==> src/rtl/trace_capture_pkg.sv <==
// Shared types and constants for the retired-instruction trace buffer.
package trace_capture_pkg;

    typedef struct packed {
        logic [31:0] addr;
        logic [31:0] inst;
        logic [31:0] data;
    } trace_rec_t;

    localparam int          TRACE_DEPTH_DEFAULT = 8;
    localparam logic [15:0] DROP_CNT_MAX        = 16'hFFFF;

    // The drop counter holds at its maximum instead of wrapping back to zero.
    function automatic logic [15:0] drop_cnt_inc(input logic [15:0] v);
        return (v == DROP_CNT_MAX) ? v : v + 16'd1;
    endfunction

endpackage

==> src/rtl/trace_capture_if.sv <==
// Bundle of trace input, capture control and dequeue/status signals.
interface trace_capture_if
    import trace_capture_pkg::*;
#(
    parameter int DEPTH = TRACE_DEPTH_DEFAULT
) ();
    logic                     trace_val;
    logic [31:0]              trace_addr;
    logic [31:0]              trace_inst;
    logic [31:0]              trace_data;
    logic                     en;
    logic                     clr;
    logic                     deq_val;
    logic                     deq_rdy;
    logic [31:0]              deq_addr;
    logic [31:0]              deq_inst;
    logic [31:0]              deq_data;
    logic [$clog2(DEPTH):0]   count;
    logic                     full;
    logic                     ovf;
    logic [15:0]              drop_cnt;

    modport master (
        output trace_val, trace_addr, trace_inst, trace_data, en, clr, deq_rdy,
        input  deq_val, deq_addr, deq_inst, deq_data, count, full, ovf, drop_cnt
    );

    modport slave (
        input  trace_val, trace_addr, trace_inst, trace_data, en, clr, deq_rdy,
        output deq_val, deq_addr, deq_inst, deq_data, count, full, ovf, drop_cnt
    );
endinterface

==> src/rtl/trace_capture_mem.sv <==
// Record storage: synchronous write, combinational read, no reset on the array.
module trace_capture_mem
    import trace_capture_pkg::*;
#(
    parameter int DEPTH = TRACE_DEPTH_DEFAULT
) (
    input  logic                     clk,
    input  logic                     we_i,
    input  logic [$clog2(DEPTH)-1:0] waddr_i,
    input  trace_rec_t               wdata_i,
    input  logic [$clog2(DEPTH)-1:0] raddr_i,
    output trace_rec_t               rdata_o
);
    trace_rec_t mem_q [DEPTH];

    always_ff @(posedge clk) begin
        if (we_i) begin
            mem_q[waddr_i] <= wdata_i;
        end
    end

    assign rdata_o = mem_q[raddr_i];
endmodule

==> src/rtl/trace_capture.sv <==
// Trace capture FIFO: buffers retired-instruction records, counts drops on overflow.
module trace_capture
    import trace_capture_pkg::*;
#(
    parameter int DEPTH = TRACE_DEPTH_DEFAULT
) (
    input  logic           clk,
    input  logic           rst,
    trace_capture_if.slave tc
);
    localparam int PTR_W = $clog2(DEPTH);
    localparam int CNT_W = PTR_W + 1;

    logic [PTR_W-1:0] wr_ptr_q, wr_ptr_d;
    logic [PTR_W-1:0] rd_ptr_q, rd_ptr_d;
    logic [CNT_W-1:0] count_q, count_d;
    logic             ovf_q, ovf_d;
    logic [15:0]      drop_cnt_q, drop_cnt_d;

    logic       deq_val;
    logic       full;
    logic       enq_try;
    logic       deq_fire;
    logic       enq_ok;
    logic       enq_drop;
    logic       mem_we;
    trace_rec_t wr_rec;
    trace_rec_t rd_rec;

    assign deq_val  = (count_q != '0);
    assign full     = (count_q == CNT_W'(DEPTH));
    assign enq_try  = tc.en & tc.trace_val;
    assign deq_fire = deq_val & tc.deq_rdy;
    // A full buffer still accepts when the head leaves on the same edge.
    assign enq_ok   = enq_try & (~full | deq_fire);
    assign enq_drop = enq_try & full & ~deq_fire;
    assign mem_we   = enq_ok & ~tc.clr;

    assign wr_rec = '{addr: tc.trace_addr, inst: tc.trace_inst, data: tc.trace_data};

    trace_capture_mem #(
        .DEPTH (DEPTH)
    ) u_mem (
        .clk     (clk),
        .we_i    (mem_we),
        .waddr_i (wr_ptr_q),
        .wdata_i (wr_rec),
        .raddr_i (rd_ptr_q),
        .rdata_o (rd_rec)
    );

    always_comb begin
        wr_ptr_d   = wr_ptr_q;
        rd_ptr_d   = rd_ptr_q;
        count_d    = count_q;
        ovf_d      = ovf_q;
        drop_cnt_d = drop_cnt_q;
        if (tc.clr) begin
            wr_ptr_d   = '0;
            rd_ptr_d   = '0;
            count_d    = '0;
            ovf_d      = 1'b0;
            drop_cnt_d = '0;
        end else begin
            if (enq_ok) begin
                wr_ptr_d = wr_ptr_q + 1'b1;
            end
            if (deq_fire) begin
                rd_ptr_d = rd_ptr_q + 1'b1;
            end
            count_d = count_q + CNT_W'(enq_ok) - CNT_W'(deq_fire);
            if (enq_drop) begin
                ovf_d      = 1'b1;
                drop_cnt_d = drop_cnt_inc(drop_cnt_q);
            end
        end
    end

    always_ff @(posedge clk or negedge rst) begin
        if (!rst) begin
            wr_ptr_q   <= '0;
            rd_ptr_q   <= '0;
            count_q    <= '0;
            ovf_q      <= 1'b0;
            drop_cnt_q <= '0;
        end else begin
            wr_ptr_q   <= wr_ptr_d;
            rd_ptr_q   <= rd_ptr_d;
            count_q    <= count_d;
            ovf_q      <= ovf_d;
            drop_cnt_q <= drop_cnt_d;
        end
    end

    // Head fields are forced to zero whenever nothing is buffered.
    assign tc.deq_val  = deq_val;
    assign tc.deq_addr = deq_val ? rd_rec.addr : 32'd0;
    assign tc.deq_inst = deq_val ? rd_rec.inst : 32'd0;
    assign tc.deq_data = deq_val ? rd_rec.data : 32'd0;
    assign tc.count    = count_q;
    assign tc.full     = full;
    assign tc.ovf      = ovf_q;
    assign tc.drop_cnt = drop_cnt_q;
endmodule

==> src/flat_wrapper.sv <==
// flat-port wrapper written by rule: the top's interface ports become plain ports
module trace_capture_flat import trace_capture_pkg::*;
#(
    parameter int DEPTH = TRACE_DEPTH_DEFAULT
)
  (clk, rst, tc_trace_val, tc_trace_addr, tc_trace_inst, tc_trace_data, tc_en, tc_clr, tc_deq_rdy, tc_deq_val, tc_deq_addr, tc_deq_inst, tc_deq_data, tc_count, tc_full, tc_ovf, tc_drop_cnt);
  trace_capture_if #(.DEPTH(DEPTH)) tc_i ();
  input  logic clk;
  input  logic rst;
  input wire logic [$bits(tc_i.trace_val)-1:0] tc_trace_val;
  input wire logic [$bits(tc_i.trace_addr)-1:0] tc_trace_addr;
  input wire logic [$bits(tc_i.trace_inst)-1:0] tc_trace_inst;
  input wire logic [$bits(tc_i.trace_data)-1:0] tc_trace_data;
  input wire logic [$bits(tc_i.en)-1:0] tc_en;
  input wire logic [$bits(tc_i.clr)-1:0] tc_clr;
  input wire logic [$bits(tc_i.deq_rdy)-1:0] tc_deq_rdy;
  output wire logic [$bits(tc_i.deq_val)-1:0] tc_deq_val;
  output wire logic [$bits(tc_i.deq_addr)-1:0] tc_deq_addr;
  output wire logic [$bits(tc_i.deq_inst)-1:0] tc_deq_inst;
  output wire logic [$bits(tc_i.deq_data)-1:0] tc_deq_data;
  output wire logic [$bits(tc_i.count)-1:0] tc_count;
  output wire logic [$bits(tc_i.full)-1:0] tc_full;
  output wire logic [$bits(tc_i.ovf)-1:0] tc_ovf;
  output wire logic [$bits(tc_i.drop_cnt)-1:0] tc_drop_cnt;
  assign tc_i.trace_val = tc_trace_val;
  assign tc_i.trace_addr = tc_trace_addr;
  assign tc_i.trace_inst = tc_trace_inst;
  assign tc_i.trace_data = tc_trace_data;
  assign tc_i.en = tc_en;
  assign tc_i.clr = tc_clr;
  assign tc_i.deq_rdy = tc_deq_rdy;
  assign tc_deq_val = tc_i.deq_val;
  assign tc_deq_addr = tc_i.deq_addr;
  assign tc_deq_inst = tc_i.deq_inst;
  assign tc_deq_data = tc_i.deq_data;
  assign tc_count = tc_i.count;
  assign tc_full = tc_i.full;
  assign tc_ovf = tc_i.ovf;
  assign tc_drop_cnt = tc_i.drop_cnt;
  trace_capture #(.DEPTH(DEPTH)) u_core (.clk(clk), .rst(rst), .tc(tc_i));
endmodule
==> config.mk <==
export PLATFORM = asap7
export DESIGN_NAME = trace_capture_flat
export DESIGN_NICKNAME = d
export VERILOG_FILES = /design/src/rtl/trace_capture_pkg.sv /design/src/rtl/trace_capture_if.sv /design/src/rtl/trace_capture_mem.sv /design/src/rtl/trace_capture.sv /design/src/flat_wrapper.sv
export SDC_FILE = /design/constraint.sdc
export NUM_CORES = 1
export LEC_CHECK = 0
export BUFFER_PORTS_ARGS = -buffer_cell BUFx2_ASAP7_75t_R
export CELL_PAD_IN_SITES_DETAIL_PLACEMENT = 1
export CELL_PAD_IN_SITES_GLOBAL_PLACEMENT = 1
export CORE_MARGIN = 1
export CORE_UTILIZATION = 44
export CORNER = TC
export DETAILED_ROUTE_END_ITERATION = 12
export GPL_ROUTABILITY_DRIVEN = 1
export PLACE_DENSITY_LB_ADDON = 0.1
export SYNTH_ARGS = -nofsm -noshare
export SYNTH_HDL_FRONTEND = slang
export SYNTH_SLANG_ARGS = --single-unit
==> constraint.sdc <==
# times in ps, capacitances in fF
create_clock -name clk -period 375 [get_ports clk]
set_clock_uncertainty 5 [all_clocks]
set_input_delay 18.75 -clock clk [delete_from_list [all_inputs] [get_ports clk]]
set_output_delay 18.75 -clock clk [all_outputs]
set_load 3 [all_outputs]
==> results of run 1 <==
final cells by class:
| class | instances | area share, % |
|---|---|---|
| tie | 27 | 0.1865 |
| inverter | 420 | 2.943 |
| timing repair buffer | 943 | 15.11 |
| multi-input combinational | 2705 | 40.18 |
| clock buffer | 80 | 3.035 |
| sequential | 795 | 36.99 |
| tap | 321 | 1.478 |
| clock inverter | 6 | 0.07600 |
state kept, by name (all words and copies together), names as in the netlist:
register            cells
u_core.tc.count         4
u_core.rd_ptr_q         3
u_core.tc.ovf           1
u_core.tc.drop_cnt     16
u_core.u_mem.mem_q    768
u_core.wr_ptr_q         3
routing by layer:
| layer | wire length (um) | global-route usage (%) | up-vias |
|---|---|---|---|
| M2 | 5854 | 28.77 | 22570 |
| M5 | 245 | 1.486 | 0 |
| M4 | 975 | 1.947 | 218 |
| M6 | 0 | 0 | 0 |
| M1 | - | - | 15470 |
| M3 | 6774 | 24.90 | 1666 |
| M7 | 0 | 0 | - |
path summary, 6_finish.rpt:
path	end	startpoint	slack (ps)
hold reg to reg	u_core.u_mem.mem_q[0][57]	u_core.u_mem.mem_q[0][57]	63
max in group asynchronous	u_core.tc.drop_cnt[9]	rst	253
min in group asynchronous	u_core.tc.drop_cnt[2]	rst	23
setup reg to reg	u_core.u_mem.mem_q[3][73]	u_core.tc.count[0]	6
setup / recovery	tc_deq_data[15]	u_core.rd_ptr_q[0]	-52
hold / removal	u_core.u_mem.mem_q[2][75]	tc_trace_addr[11]	10
cell usage after synthesis (10+ instances only):
cell and count:
AND2x2 14, AND4x1 12, AO21x1 961, BUFx2 288, BUFx3 29, BUFx4f 26, BUFx6f 10, DFFASRHQNx1 27
DFFHQNx1 768, INVx1 418, NAND2x1 294, NOR2x1 681, OA211x2 386, OA21x2 194, OR3x1 101, XNOR2x1 12
worst max-delay path: cells and delay by family, from the launching register on:
| family | cells | cell delay, ps |
|---|---|---|
| and+or+nand+nor | 2 | 46 |
| buffers and inverters | 3 | 76 |
| AOI/OAI and AO/OA | 2 | 79 |
| DFF | 1 | 64 |
metrics by stage:
step | hold slack [ps] | setup slack, ps | area [um2] | std cells
floorplan | -7.413 | 2.501 | 535.7 | 4299
global placement | 41.04 | 30.74 | 551.9 | 4633
detailed placement | 41.02 | 27.14 | 551.9 | 4633
CTS | 0.04891 | -55.17 | 628.3 | 5282
global route | 1.534 | -71.49 | 633.1 | 5297
finish | 9.532 | -52.38 | 633.1 | 5297
logic make-up (layout without fill, tap and decap cells):
kind of cell	count (synthesis)	after routing
AOI/OAI and AO/OA	1544	1545
xor gates and xnor gates	20	20
adders and majority gates	1	1
buffers and inverters	773	1449
DFF	795	795
other	1	27
and+or+nand+nor	1139	1139
power groups by stage:
stage                     Sequential (uW)  Combinational, uW  Clock [uW]
after detailed placement             3330               2540           0
after floorplan                      3300               2050           0
final                                3240               3160        1970
after global routing                 3250               3300        2060
after CTS                            3240               3080        1990
after global placement               3320               2530           0
what timing repair did:
action | in CTS | in global routing
setup buffers | 24 | 1
endpoints found under the hold margin | 820 | 0
gates resized for setup | 292 | 58
setup endpoints to repair | 97 | 109
pin swaps | 24 | 28
gates cloned | 39 | 14
hold buffers | 500 | 0
==> summary.md, run 1 <==
| Metric | Value |
|---|---|
| Vias | `39920` |
| Sequential-to-total area share from yosys stat | `43.82%` |
| Utilization after layout | `52.68%` |
| FF+latch count, synth | `795` |
| Worst Hold Class | `input port to register` |
| Complex-gate fraction of the synthesized area | `roughly 28%` |
| Asr flop ratio synth | `3.396%` |
| Post-synthesis xor/xnor area fraction | `less than 1%` |
| # rows | `between 100 and 150` |
| Startpoint types | `register` |
| Hold path cells | `6` |
| Post-synthesis simple-gate area fraction | `18.87%` |
| Dpl hpwl | `7.536 mm` |
| Main combinational cell family by area after synthesis | `compound AO/OA/AOI/OAI gates` |
| Ys flop type | `DFFHQNx1` |
| Period utilisation layout | `114.0%` |
| Failing checks | `setup timing` |
| Core Box Area | `roughly 1200 um2` |
| Area Growth Syn to Fin | `18.46%` |
| # H-tree levels | `2` |
| Share of cells above drive strength 1 | `about a third` |
| Clk pin slew, worst setup/hold paths | `20 ps` |
| Setup-failing EPs final | `96` |
| Antenna Nets Post-Route | `0` |
| Commonest non-fill, non-tap cell in the layout | `AO21x1` |
| CP Max Fanout | `34` |
| Worst-skew pair later-pin latency | `104 ps` |
| WP data required | `351 ps` |
| Port-buffer cells | `220` |
| Nature of the critical path endpoint | `primary output` |
| Die Y | `~37 um` |
| Max Freq | `2340 MHz` |
| Root buf cell | `BUFx8` |
| CP Cell Sequence | `BUFx3, BUFx16f, NAND2x1, OA211x2, OR3x1, OA211x2, BUFx6f` |
| Ranking of synthesized cells by area | `DFFHQNx1 42%, AO21x1 16%, NOR2x1 11%` |
| CTS tree | `done` |
| Footprint of the multi-input gates | `about 250 um2` |
| Synth Instances | `4273` |
| Fillcell total | `8324` |
| RSZ-0062 raised after global routing | `yes` |
| Nets | `5041` |
| Mapped cell area | `roughly 530 um2` |
| Slowest stage cell, crit path | `DFFASRHQNx1` |
| Starting DRT DRC Count | `823` |
| Largest net degree at the start of global routing | `97` |
| Final number of hold-violating endpoints | `0` |
| # diodes | `0` |
| Top cell type's share of synthesized area | `41.90%` |
| Adder-cell share of the synthesized area | `0.03819%` |
| Vias in the first global route | `37330` |
| Total clock sinks | `795` |
| PD cells | `13210 nW/um2` |
| Die X | `36.85 um` |
| Sw power | `2486 uW` |
| Maximum vdd drop | `4.996 mV` |
| Comb power frac | `37.8%` |
| Routability cong. | `0.5401` |
| Worst Reg-to-Reg Cells | `9` |
| Syn Area/Cell | `0.1251 um2` |
| Post-DR wirelength/cell | `2.614 um` |
| Switching fraction of total power | `29.74%` |
| GRT Total Usage | `11.79%` |
| Post-route setup TNS | `-4251 ps` |
| Int Power | `about 5900 uW` |
| Most Frequent Cell on Critical Path | `OA211x2` |
| Synth area leader | `DFFHQNx1` |
| 1st-pass router iterations | `4` |
| Overall Power | `8360 uW` |
| Worst path arrival time | `between 400 and 500 ps` |
| Slew Viols, Final | `0` |
| Slew @ Worst Pin | `165.7 ps` |
| First-pass GRT wire length | `roughly 21 mm` |
| Tmin final | `427.4 ps` |
| Synth unique cells | `36` |
| Starting Density | `44.47%` |
| Max clock buf depth | `3` |
| Clock share of power | `23.5%` |
| DIE AREA | `1358 um2` |
| Routed wire length | `between 10 and 15 mm` |
| Sequential Power Share | `38.7%` |
| Commonest cells after routing, fill and taps aside | `961 x AO21x1, 768 x DFFHQNx1, 681 x NOR2x1` |
| Vias/cell | `7.536` |
| Final worst slack | `-52.38 ps` |
| Io pins | `221` |
| Global route overflow | `0` |
| Leak pwr | `0.6574 uW` |
| DRC viols | `0` |
| Max-cap violations | `0` |
| Max-slew headroom | `48.22%` |
| Sequential cell area | `234.2 um2` |
| Outcome | `finished with violations` |
| CTS buffer count | `46` |
| Synth Warn # | `1` |
| Crit path kind | `register to primary output` |
| Crit-path max cell delay | `64 ps` |
(Power assumes the default switching activity.)
==> run 2, diff against run 1 <==
--- a/config.mk
+++ b/config.mk
@@ -8,12 +8,12 @@
 export BUFFER_PORTS_ARGS = -buffer_cell BUFx2_ASAP7_75t_R
 export CELL_PAD_IN_SITES_DETAIL_PLACEMENT = 1
 export CELL_PAD_IN_SITES_GLOBAL_PLACEMENT = 1
-export CORE_MARGIN = 1
 export CORE_UTILIZATION = 44
 export CORNER = TC
 export DETAILED_ROUTE_END_ITERATION = 12
 export GPL_ROUTABILITY_DRIVEN = 1
 export PLACE_DENSITY_LB_ADDON = 0.1
+export SETUP_SLACK_MARGIN = 30.0
 export SYNTH_ARGS = -nofsm -noshare
 export SYNTH_HDL_FRONTEND = slang
 export SYNTH_SLANG_ARGS = --single-unit
==> summary.md, run 2 (synthesized netlist as in run 1, its figures left out) <==
| Metric | Value |
|---|---|
| Vias | `40330 (+1.0%)` |
| Routability cong. | `0.5380 (-0.39%)` |
| Leak pwr | `0.6840 uW (+4.0%)` |
| M4 WL post-DR | `1.088 mm (+12%)` |
| Slew @ Worst Pin | `221.8 ps (+56.09 ps)` |
| Pre-CTS setup slack | `23.94 ps (-3.198 ps)` |
| RSZ-0062 raised after global routing | `yes` |
| Slew Viols, Final | `0 (unchanged)` |
| Die Y | `36.85 um (unchanged)` |
| Final number of hold-violating endpoints | `0 (unchanged)` |
| Worst path arrival time | `414 ps (+11 ps)` |
| Worst hold slack | `9.882 ps (+0.3506 ps)` |
| 1st-pass router iterations | `4 (unchanged)` |
| Largest net degree at the start of global routing | `97 (unchanged)` |
| Io pins | `221 (unchanged)` |
| Max Freq | `2283 MHz (-2.4%)` |
| Max reg flops | `768 (unchanged)` |
| Crit-path max cell delay | `65 ps (about the same)` |
| Setup-failing EPs final | `109 (+14%)` |
| Worst path top cell family by delay | `buffers and inverters` |
| PD cells | `13290 nW/um2 (+0.61%)` |
| Post-route setup TNS | `-5249 ps (-997.2 ps)` |
| Nature of the critical path endpoint | `primary output` |
| Tmin final | `438.0 ps (+10.60 ps)` |
| Commonest non-fill, non-tap cell in the layout | `AO21x1` |
| Area Growth Syn to Fin | `20.06%` |
| GRT Total Usage | `11.77% (-0.021 points)` |
| Startpoint types | `register` |
| Nets | `4999 (-0.83%)` |
| Post-DR wirelength/cell | `2.783 um (+6.5%)` |
| Overall Power | `8526 uW (+2.0%)` |
| CP bufs+invs | `5 (+2)` |
| DIE AREA | `1358 um2 (unchanged)` |
| Starting DRT DRC Count | `806 (-2.1%)` |
| # diodes | `0 (unchanged)` |
| CP Cell Sequence | `BUFx3, BUFx12f, BUFx12f, BUFx16f, NAND2x1, OA211x2, OR3x1, OA211x2, BUFx6f` |
| Commonest cells after routing, fill and taps aside | `961 x AO21x1, 768 x DFFHQNx1, 661 x NOR2x1` |
| Max-slew headroom | `30.69% (-18 points)` |
| Placed cell areas | `551.4 um2 (about the same)` |
| WP data required | `351 ps (about the same)` |
| # H-tree levels | `2 (unchanged)` |
| Slowest stage cell, crit path | `DFFASRHQNx1` |
| Max-cap violations | `0 (unchanged)` |
| Die X | `36.85 um (unchanged)` |
| Worst-skew pair later-pin latency | `105 ps (+2 ps)` |
| Global route overflow | `0 (unchanged)` |
| Final instance area | `641.7 um2 (+1.4%)` |
| CTS tree | `done` |
| Starting Density | `44.47% (unchanged)` |
| DRT M2 WL | `6.212 mm (+6.1%)` |
| Clk pin slew, worst setup/hold paths | `18 ps (-2 ps)` |
| First-pass GRT wire length | `20.45 mm (-0.56%)` |
| Period utilisation layout | `116.8% (+2.8 points)` |
| M3 WL post-DR | `7.053 mm (+4.1%)` |
| Root buf cell | `BUFx8` |
| Worst Hold Class | `input port to register` |
| Antenna Nets Post-Route | `0 (unchanged)` |
| Total clock sinks | `795 (unchanged)` |
| Final worst slack | `-62.97 ps (-10.60 ps)` |
| Failing checks | `setup timing` |
| Core Box Area | `1202 um2 (unchanged)` |
| Outcome | `finished with violations` |
| # rows | `128 (unchanged)` |
| DRC viols | `0 (unchanged)` |
| Share of cells above drive strength 1 | `33.57% (+0.089 points)` |
| CTS buffer count | `46 (unchanged)` |
| Maximum vdd drop | `4.692 mV (-6.1%)` |
| Max clock buf depth | `3 (unchanged)` |
| Routed wire length | `14.62 mm (+5.5%)` |
| Vias/cell | `7.681 (+1.9%)` |
| Crit path kind | `register to primary output` |
| Biggest register | `u_core.u_mem.mem_q` |
| Dpl hpwl | `7.513 mm (-0.31%)` |
| Port-buffer cells | `220 (unchanged)` |
| Vias in the first global route | `36280 (-2.8%)` |
| CP Max Fanout | `6 (-82%)` |
==> run 2: path summary, 6_finish.rpt <==
path	startpoint	to	slack (ps)	depth (start not counted)
min in group asynchronous	rst	u_core.tc.drop_cnt[4]	22	7
worst max register to register	u_core.tc.count[1]	u_core.u_mem.mem_q[7][40]	-7	7
worst min register to register	u_core.u_mem.mem_q[0][57]	u_core.u_mem.mem_q[0][57]	63	2
worst max-delay path	u_core.rd_ptr_q[0]	tc_deq_data[13]	-63	9
worst min-delay path	tc_trace_inst[1]	u_core.u_mem.mem_q[1][33]	10	6
max in group asynchronous	rst	u_core.tc.ovf	303	7
==> run 2: per-stage QoR <==
stage / std cells / utilization [%]
floorplan: 4299 / -
global placement: 4629 / 45.88
detailed placement: 4629 / 45.88
CTS: 5173 / 51.39
global route: 5251 / 53.39
finish: 5251 / 53.39
==> run 2: power breakdown <==
part	switching (uW)	internal, uW
logic	1390	1920
registers	245	3000
clock network	920	1050
total	2550	5970
==> run 2: what timing repair did <==
| action | 4_1_cts | 5_1_grt |
|---|---|---|
| hold buffers | 415 | 0 |
| pin swaps | 79 | 130 |
| hold endpoints to repair | 820 | 0 |
| resized for setup | 258 | 304 |
| setup buffers | 12 | 32 |
| gates cloned | 35 | 46 |
| endpoints found under the setup margin | 325 | 555 |
==> run 2: worst register-to-register path, stage by stage (launching register included) <==
cell and delay [ps]:
DFFASRHQNx1 69, BUFx3 29, NAND3x2 18, OA31x2 40, BUFx3 29, NAND2x2 15, BUFx24 31, OA21x2 129
==> run 2: final cells by class <==
cell class                 instances  area (um2)
timing repair buffer             900       102.1
inverter                         420       18.90
multi-input combinational       2705       256.3
clock inverter                     6      0.4666
fill                            8173       560.2
clock buffer                      76       19.04
sequential                       795       234.2
timing repair inverter             1      0.1166
tie                               27       1.181
tap                              321       9.360
==> run 2: per-layer routing <==
metal  share of wire, %  vias up  track usage (%)
M4                  7.4      225            1.677
M6               0.0068        0                0
M2                   43    22940            29.46
M7                    0        -                0
M1                    -    15380                -
M5                  1.8        2            1.726
M3                   48     1785            24.26
==> run 3, diff against run 2 <==
--- a/config.mk
+++ b/config.mk
@@ -8,7 +8,7 @@
 export BUFFER_PORTS_ARGS = -buffer_cell BUFx2_ASAP7_75t_R
 export CELL_PAD_IN_SITES_DETAIL_PLACEMENT = 1
 export CELL_PAD_IN_SITES_GLOBAL_PLACEMENT = 1
-export CORE_UTILIZATION = 44
+export CORE_UTILIZATION = 49
 export CORNER = TC
 export DETAILED_ROUTE_END_ITERATION = 12
 export GPL_ROUTABILITY_DRIVEN = 1
==> constraint.sdc (replaced) <==
# times in ps, capacitances in fF
create_clock -name clk -period 425 [get_ports clk]
set_clock_uncertainty 5 [all_clocks]
set_input_delay 21.25 -clock clk [delete_from_list [all_inputs] [get_ports clk]]
set_output_delay 21.25 -clock clk [all_outputs]
set_load 3 [all_outputs]
==> summary.md, run 3 (synthesized netlist as in run 1, its figures left out) <==
| Metric | Value |
|---|---|
| Worst-skew pair later-pin latency | `104 ps (-2 ps)` |
| CP bufs+invs | `6 (+1)` |
| Crit-path max cell delay | `61 ps (-4 ps)` |
| Total clock sinks | `795 (unchanged)` |
| Biggest register | `u_core.u_mem.mem_q` |
| Sequential cell area | `234.2 um2 (unchanged)` |
| Finished Layout Cells | `5240 (-0.21%)` |
| Fillcell total | `7849 (-4.0%)` |
| Commonest non-fill, non-tap cell in the layout | `AO21x1` |
| CP Max Fanout | `5 (-1)` |
| GRT Total Usage | `12.70% (+0.92 points)` |
| Nature of the critical path endpoint | `primary output` |
| DP Cell Count | `4569 (-1.3%)` |
| Outcome | `finished with violations` |
| Final worst slack | `-4.235 ps (+58.74 ps)` |
| WP data required | `399 ps (+47 ps)` |
| CP Cell Sequence | `BUFx6f, BUFx12f, BUFx12f, INVx8, BUFx16f, NAND2x2, OA211x2, OR3x1, OA211x2, BUFx6f` |
| Leak pwr | `0.6449 uW (-5.7%)` |
| Nets | `5007 (+0.16%)` |
| Root buf cell | `BUFx8` |
| Global route overflow | `0 (unchanged)` |
| Setup-failing EPs final | `22 (-80%)` |
| Area Growth Syn to Fin | `17.86%` |
| Post-DR wirelength/cell | `2.613 um (-6.1%)` |
| Footprint of the multi-input gates | `254.7 um2 (-0.62%)` |
| Final number of hold-violating endpoints | `0 (unchanged)` |
| Crit path kind | `register to primary output` |
| # H-tree levels | `2 (unchanged)` |
| Tmin final | `between 400 and 500 ps` |
| Routability cong. | `0.5386 (+0.11%)` |
| Routed wire length | `13.69 mm (-6.3%)` |
| Die Y | `35.03 um (-5.0%)` |
| Startpoint types | `register` |
| Largest net degree at the start of global routing | `113 (+16%)` |
| Commonest cells after routing, fill and taps aside | `961 x AO21x1, 768 x DFFHQNx1, 681 x NOR2x1` |
| Slew Viols, Final | `0 (unchanged)` |
| Port-buffer cells | `220 (unchanged)` |
| Worst path arrival time | `403 ps (-11 ps)` |
| Period utilisation layout | `101.0%` |
| Vias/cell | `7.636 (-0.58%)` |
| 1st-pass router iterations | `4 (unchanged)` |
| First-pass GRT wire length | `20.15 mm (-1.5%)` |
| Vias | `40010 (-0.79%)` |
| Dpl hpwl | `6.904 mm (-8.1%)` |
| Max-cap violations | `0 (unchanged)` |
| DRC viols | `0 (unchanged)` |
| Max reg flops | `768 (unchanged)` |
| PD cells | `11860 nW/um2 (-11%)` |
| Clk pin slew, worst setup/hold paths | `20 ps (+2 ps)` |
| # rows | `122 (-4.7%)` |
| Max Freq | `2330 MHz` |
| Pre-CTS setup slack | `54.58 ps (+30.65 ps)` |
| Slowest stage cell, crit path | `DFFASRHQNx1` |
| Max clock buf depth | `3 (unchanged)` |
| Worst Hold Class | `input port to async pin` |
| CTS buffer count | `45 (-2.2%)` |
| # diodes | `0 (unchanged)` |
| Utilization after layout | `57.96% (+4.6 points)` |
| Maximum vdd drop | `4.814 mV (+2.6%)` |
| RSZ-0062 raised after global routing | `yes` |
| Vias in the first global route | `37090 (+2.2%)` |
| Worst path top cell family by delay | `buffers and inverters` |
| Post-route setup TNS | `-42.76 ps (+5206 ps)` |
| CTS tree | `done` |
| Failing checks | `setup timing` |
| Antenna Nets Post-Route | `0 (unchanged)` |
| Starting DRT DRC Count | `816 (+1.2%)` |
| Max-slew headroom | `27.89% (-2.8 points)` |
| DIE AREA | `1227 um2 (-9.7%)` |
| Die X | `35.03 um (-5.0%)` |
| Io pins | `221 (unchanged)` |
| Core Box Area | `1087 um2 (-9.6%)` |
| Slew @ Worst Pin | `230.8 ps (+8.980 ps)` |
| Starting Density | `49.18% (+4.7 points)` |
| Share of cells above drive strength 1 | `33.06% (-0.51 points)` |
## run 3: changes by cell type in the layout (fill, tap and decap cells not counted), sizes merged
| cell | before | now |
|---|---|---|
| INV | 427 | 430 |
| BUF | 976 | 977 |
## run 3: repair_timing
action / CTS / global route
endpoints found under the hold margin: 815 / 0
setup endpoints to repair: 97 / 128
cloned: 25 / 28
hold buffers: 500 / 0
setup buffers: 17 / 24
gates resized for setup: 225 / 178
pin swaps: 35 / 56
## run 3: worst reg2reg max path: cells and delay by family (launching register included)
family | cells | stage delay, ps
buf+inv | 3 | 92
flops | 1 | 61
simple gates | 3 | 173
compound gates | 2 | 77
## run 3: final cells by class
type,instances,area share [%]
Sequential cell,795,37.18
Timing Repair inverter,2,0.03240
Clock inverter,8,0.09721
Inverter,420,2.972
Tie cell,27,0.1875
Timing Repair Buffer,908,14.82
Tap cell,306,1.417
Clock buffer,69,2.856
Multi-Input combinational cell,2705,40.44
## run 3: where the power goes
group	switching, uW	internal [uW]	leakage [uW]
logic	1230	1700	0.444
clock network	789	888	0.0284
registers	211	2650	0.172
total	2230	5240	0.645
## run 3: worst paths after layout
path | end | cells after the start | slack [ps] | from
worst max-delay path | tc_deq_inst[25] | 10 | -4 | u_core.rd_ptr_q[0]
worst min-delay path | u_core.tc.drop_cnt[4] | 6 | 8 | rst
min in group clk | u_core.u_mem.mem_q[3][88] | 6 | 15 | tc_trace_addr[24]
worst max register to register | u_core.u_mem.mem_q[1][91] | 8 | 12 | u_core.tc.count[1]
max in group asynchronous | u_core.wr_ptr_q[2] | 6 | 359 | rst
worst min register to register | u_core.u_mem.mem_q[0][57] | 2 | 63 | u_core.u_mem.mem_q[0][57]
## run 3: through the flow
step	total power [uW]	hold WS (ps)	area, um2
global route	7674	5.650	629.9
global placement	5138	42.72	546.1
finish	7469	7.965	629.9
CTS	7213	0.8653	615.7
detailed placement	5149	41.67	546.1
floorplan	4721	-4.913	535.6
## run 3: per-layer routing
| metal | vias up | global-route usage, % | wire length (um) |
|---|---|---|---|
| M7 | - | 0 | 0 |
| M4 | 200 | 2.193 | 1127 |
| M2 | 22630 | 30.95 | 5630 |
| M5 | 0 | 1.554 | 219 |
| M1 | 15390 | - | - |
| M3 | 1791 | 26.84 | 6717 |
| M6 | 0 | 0 | 0 |
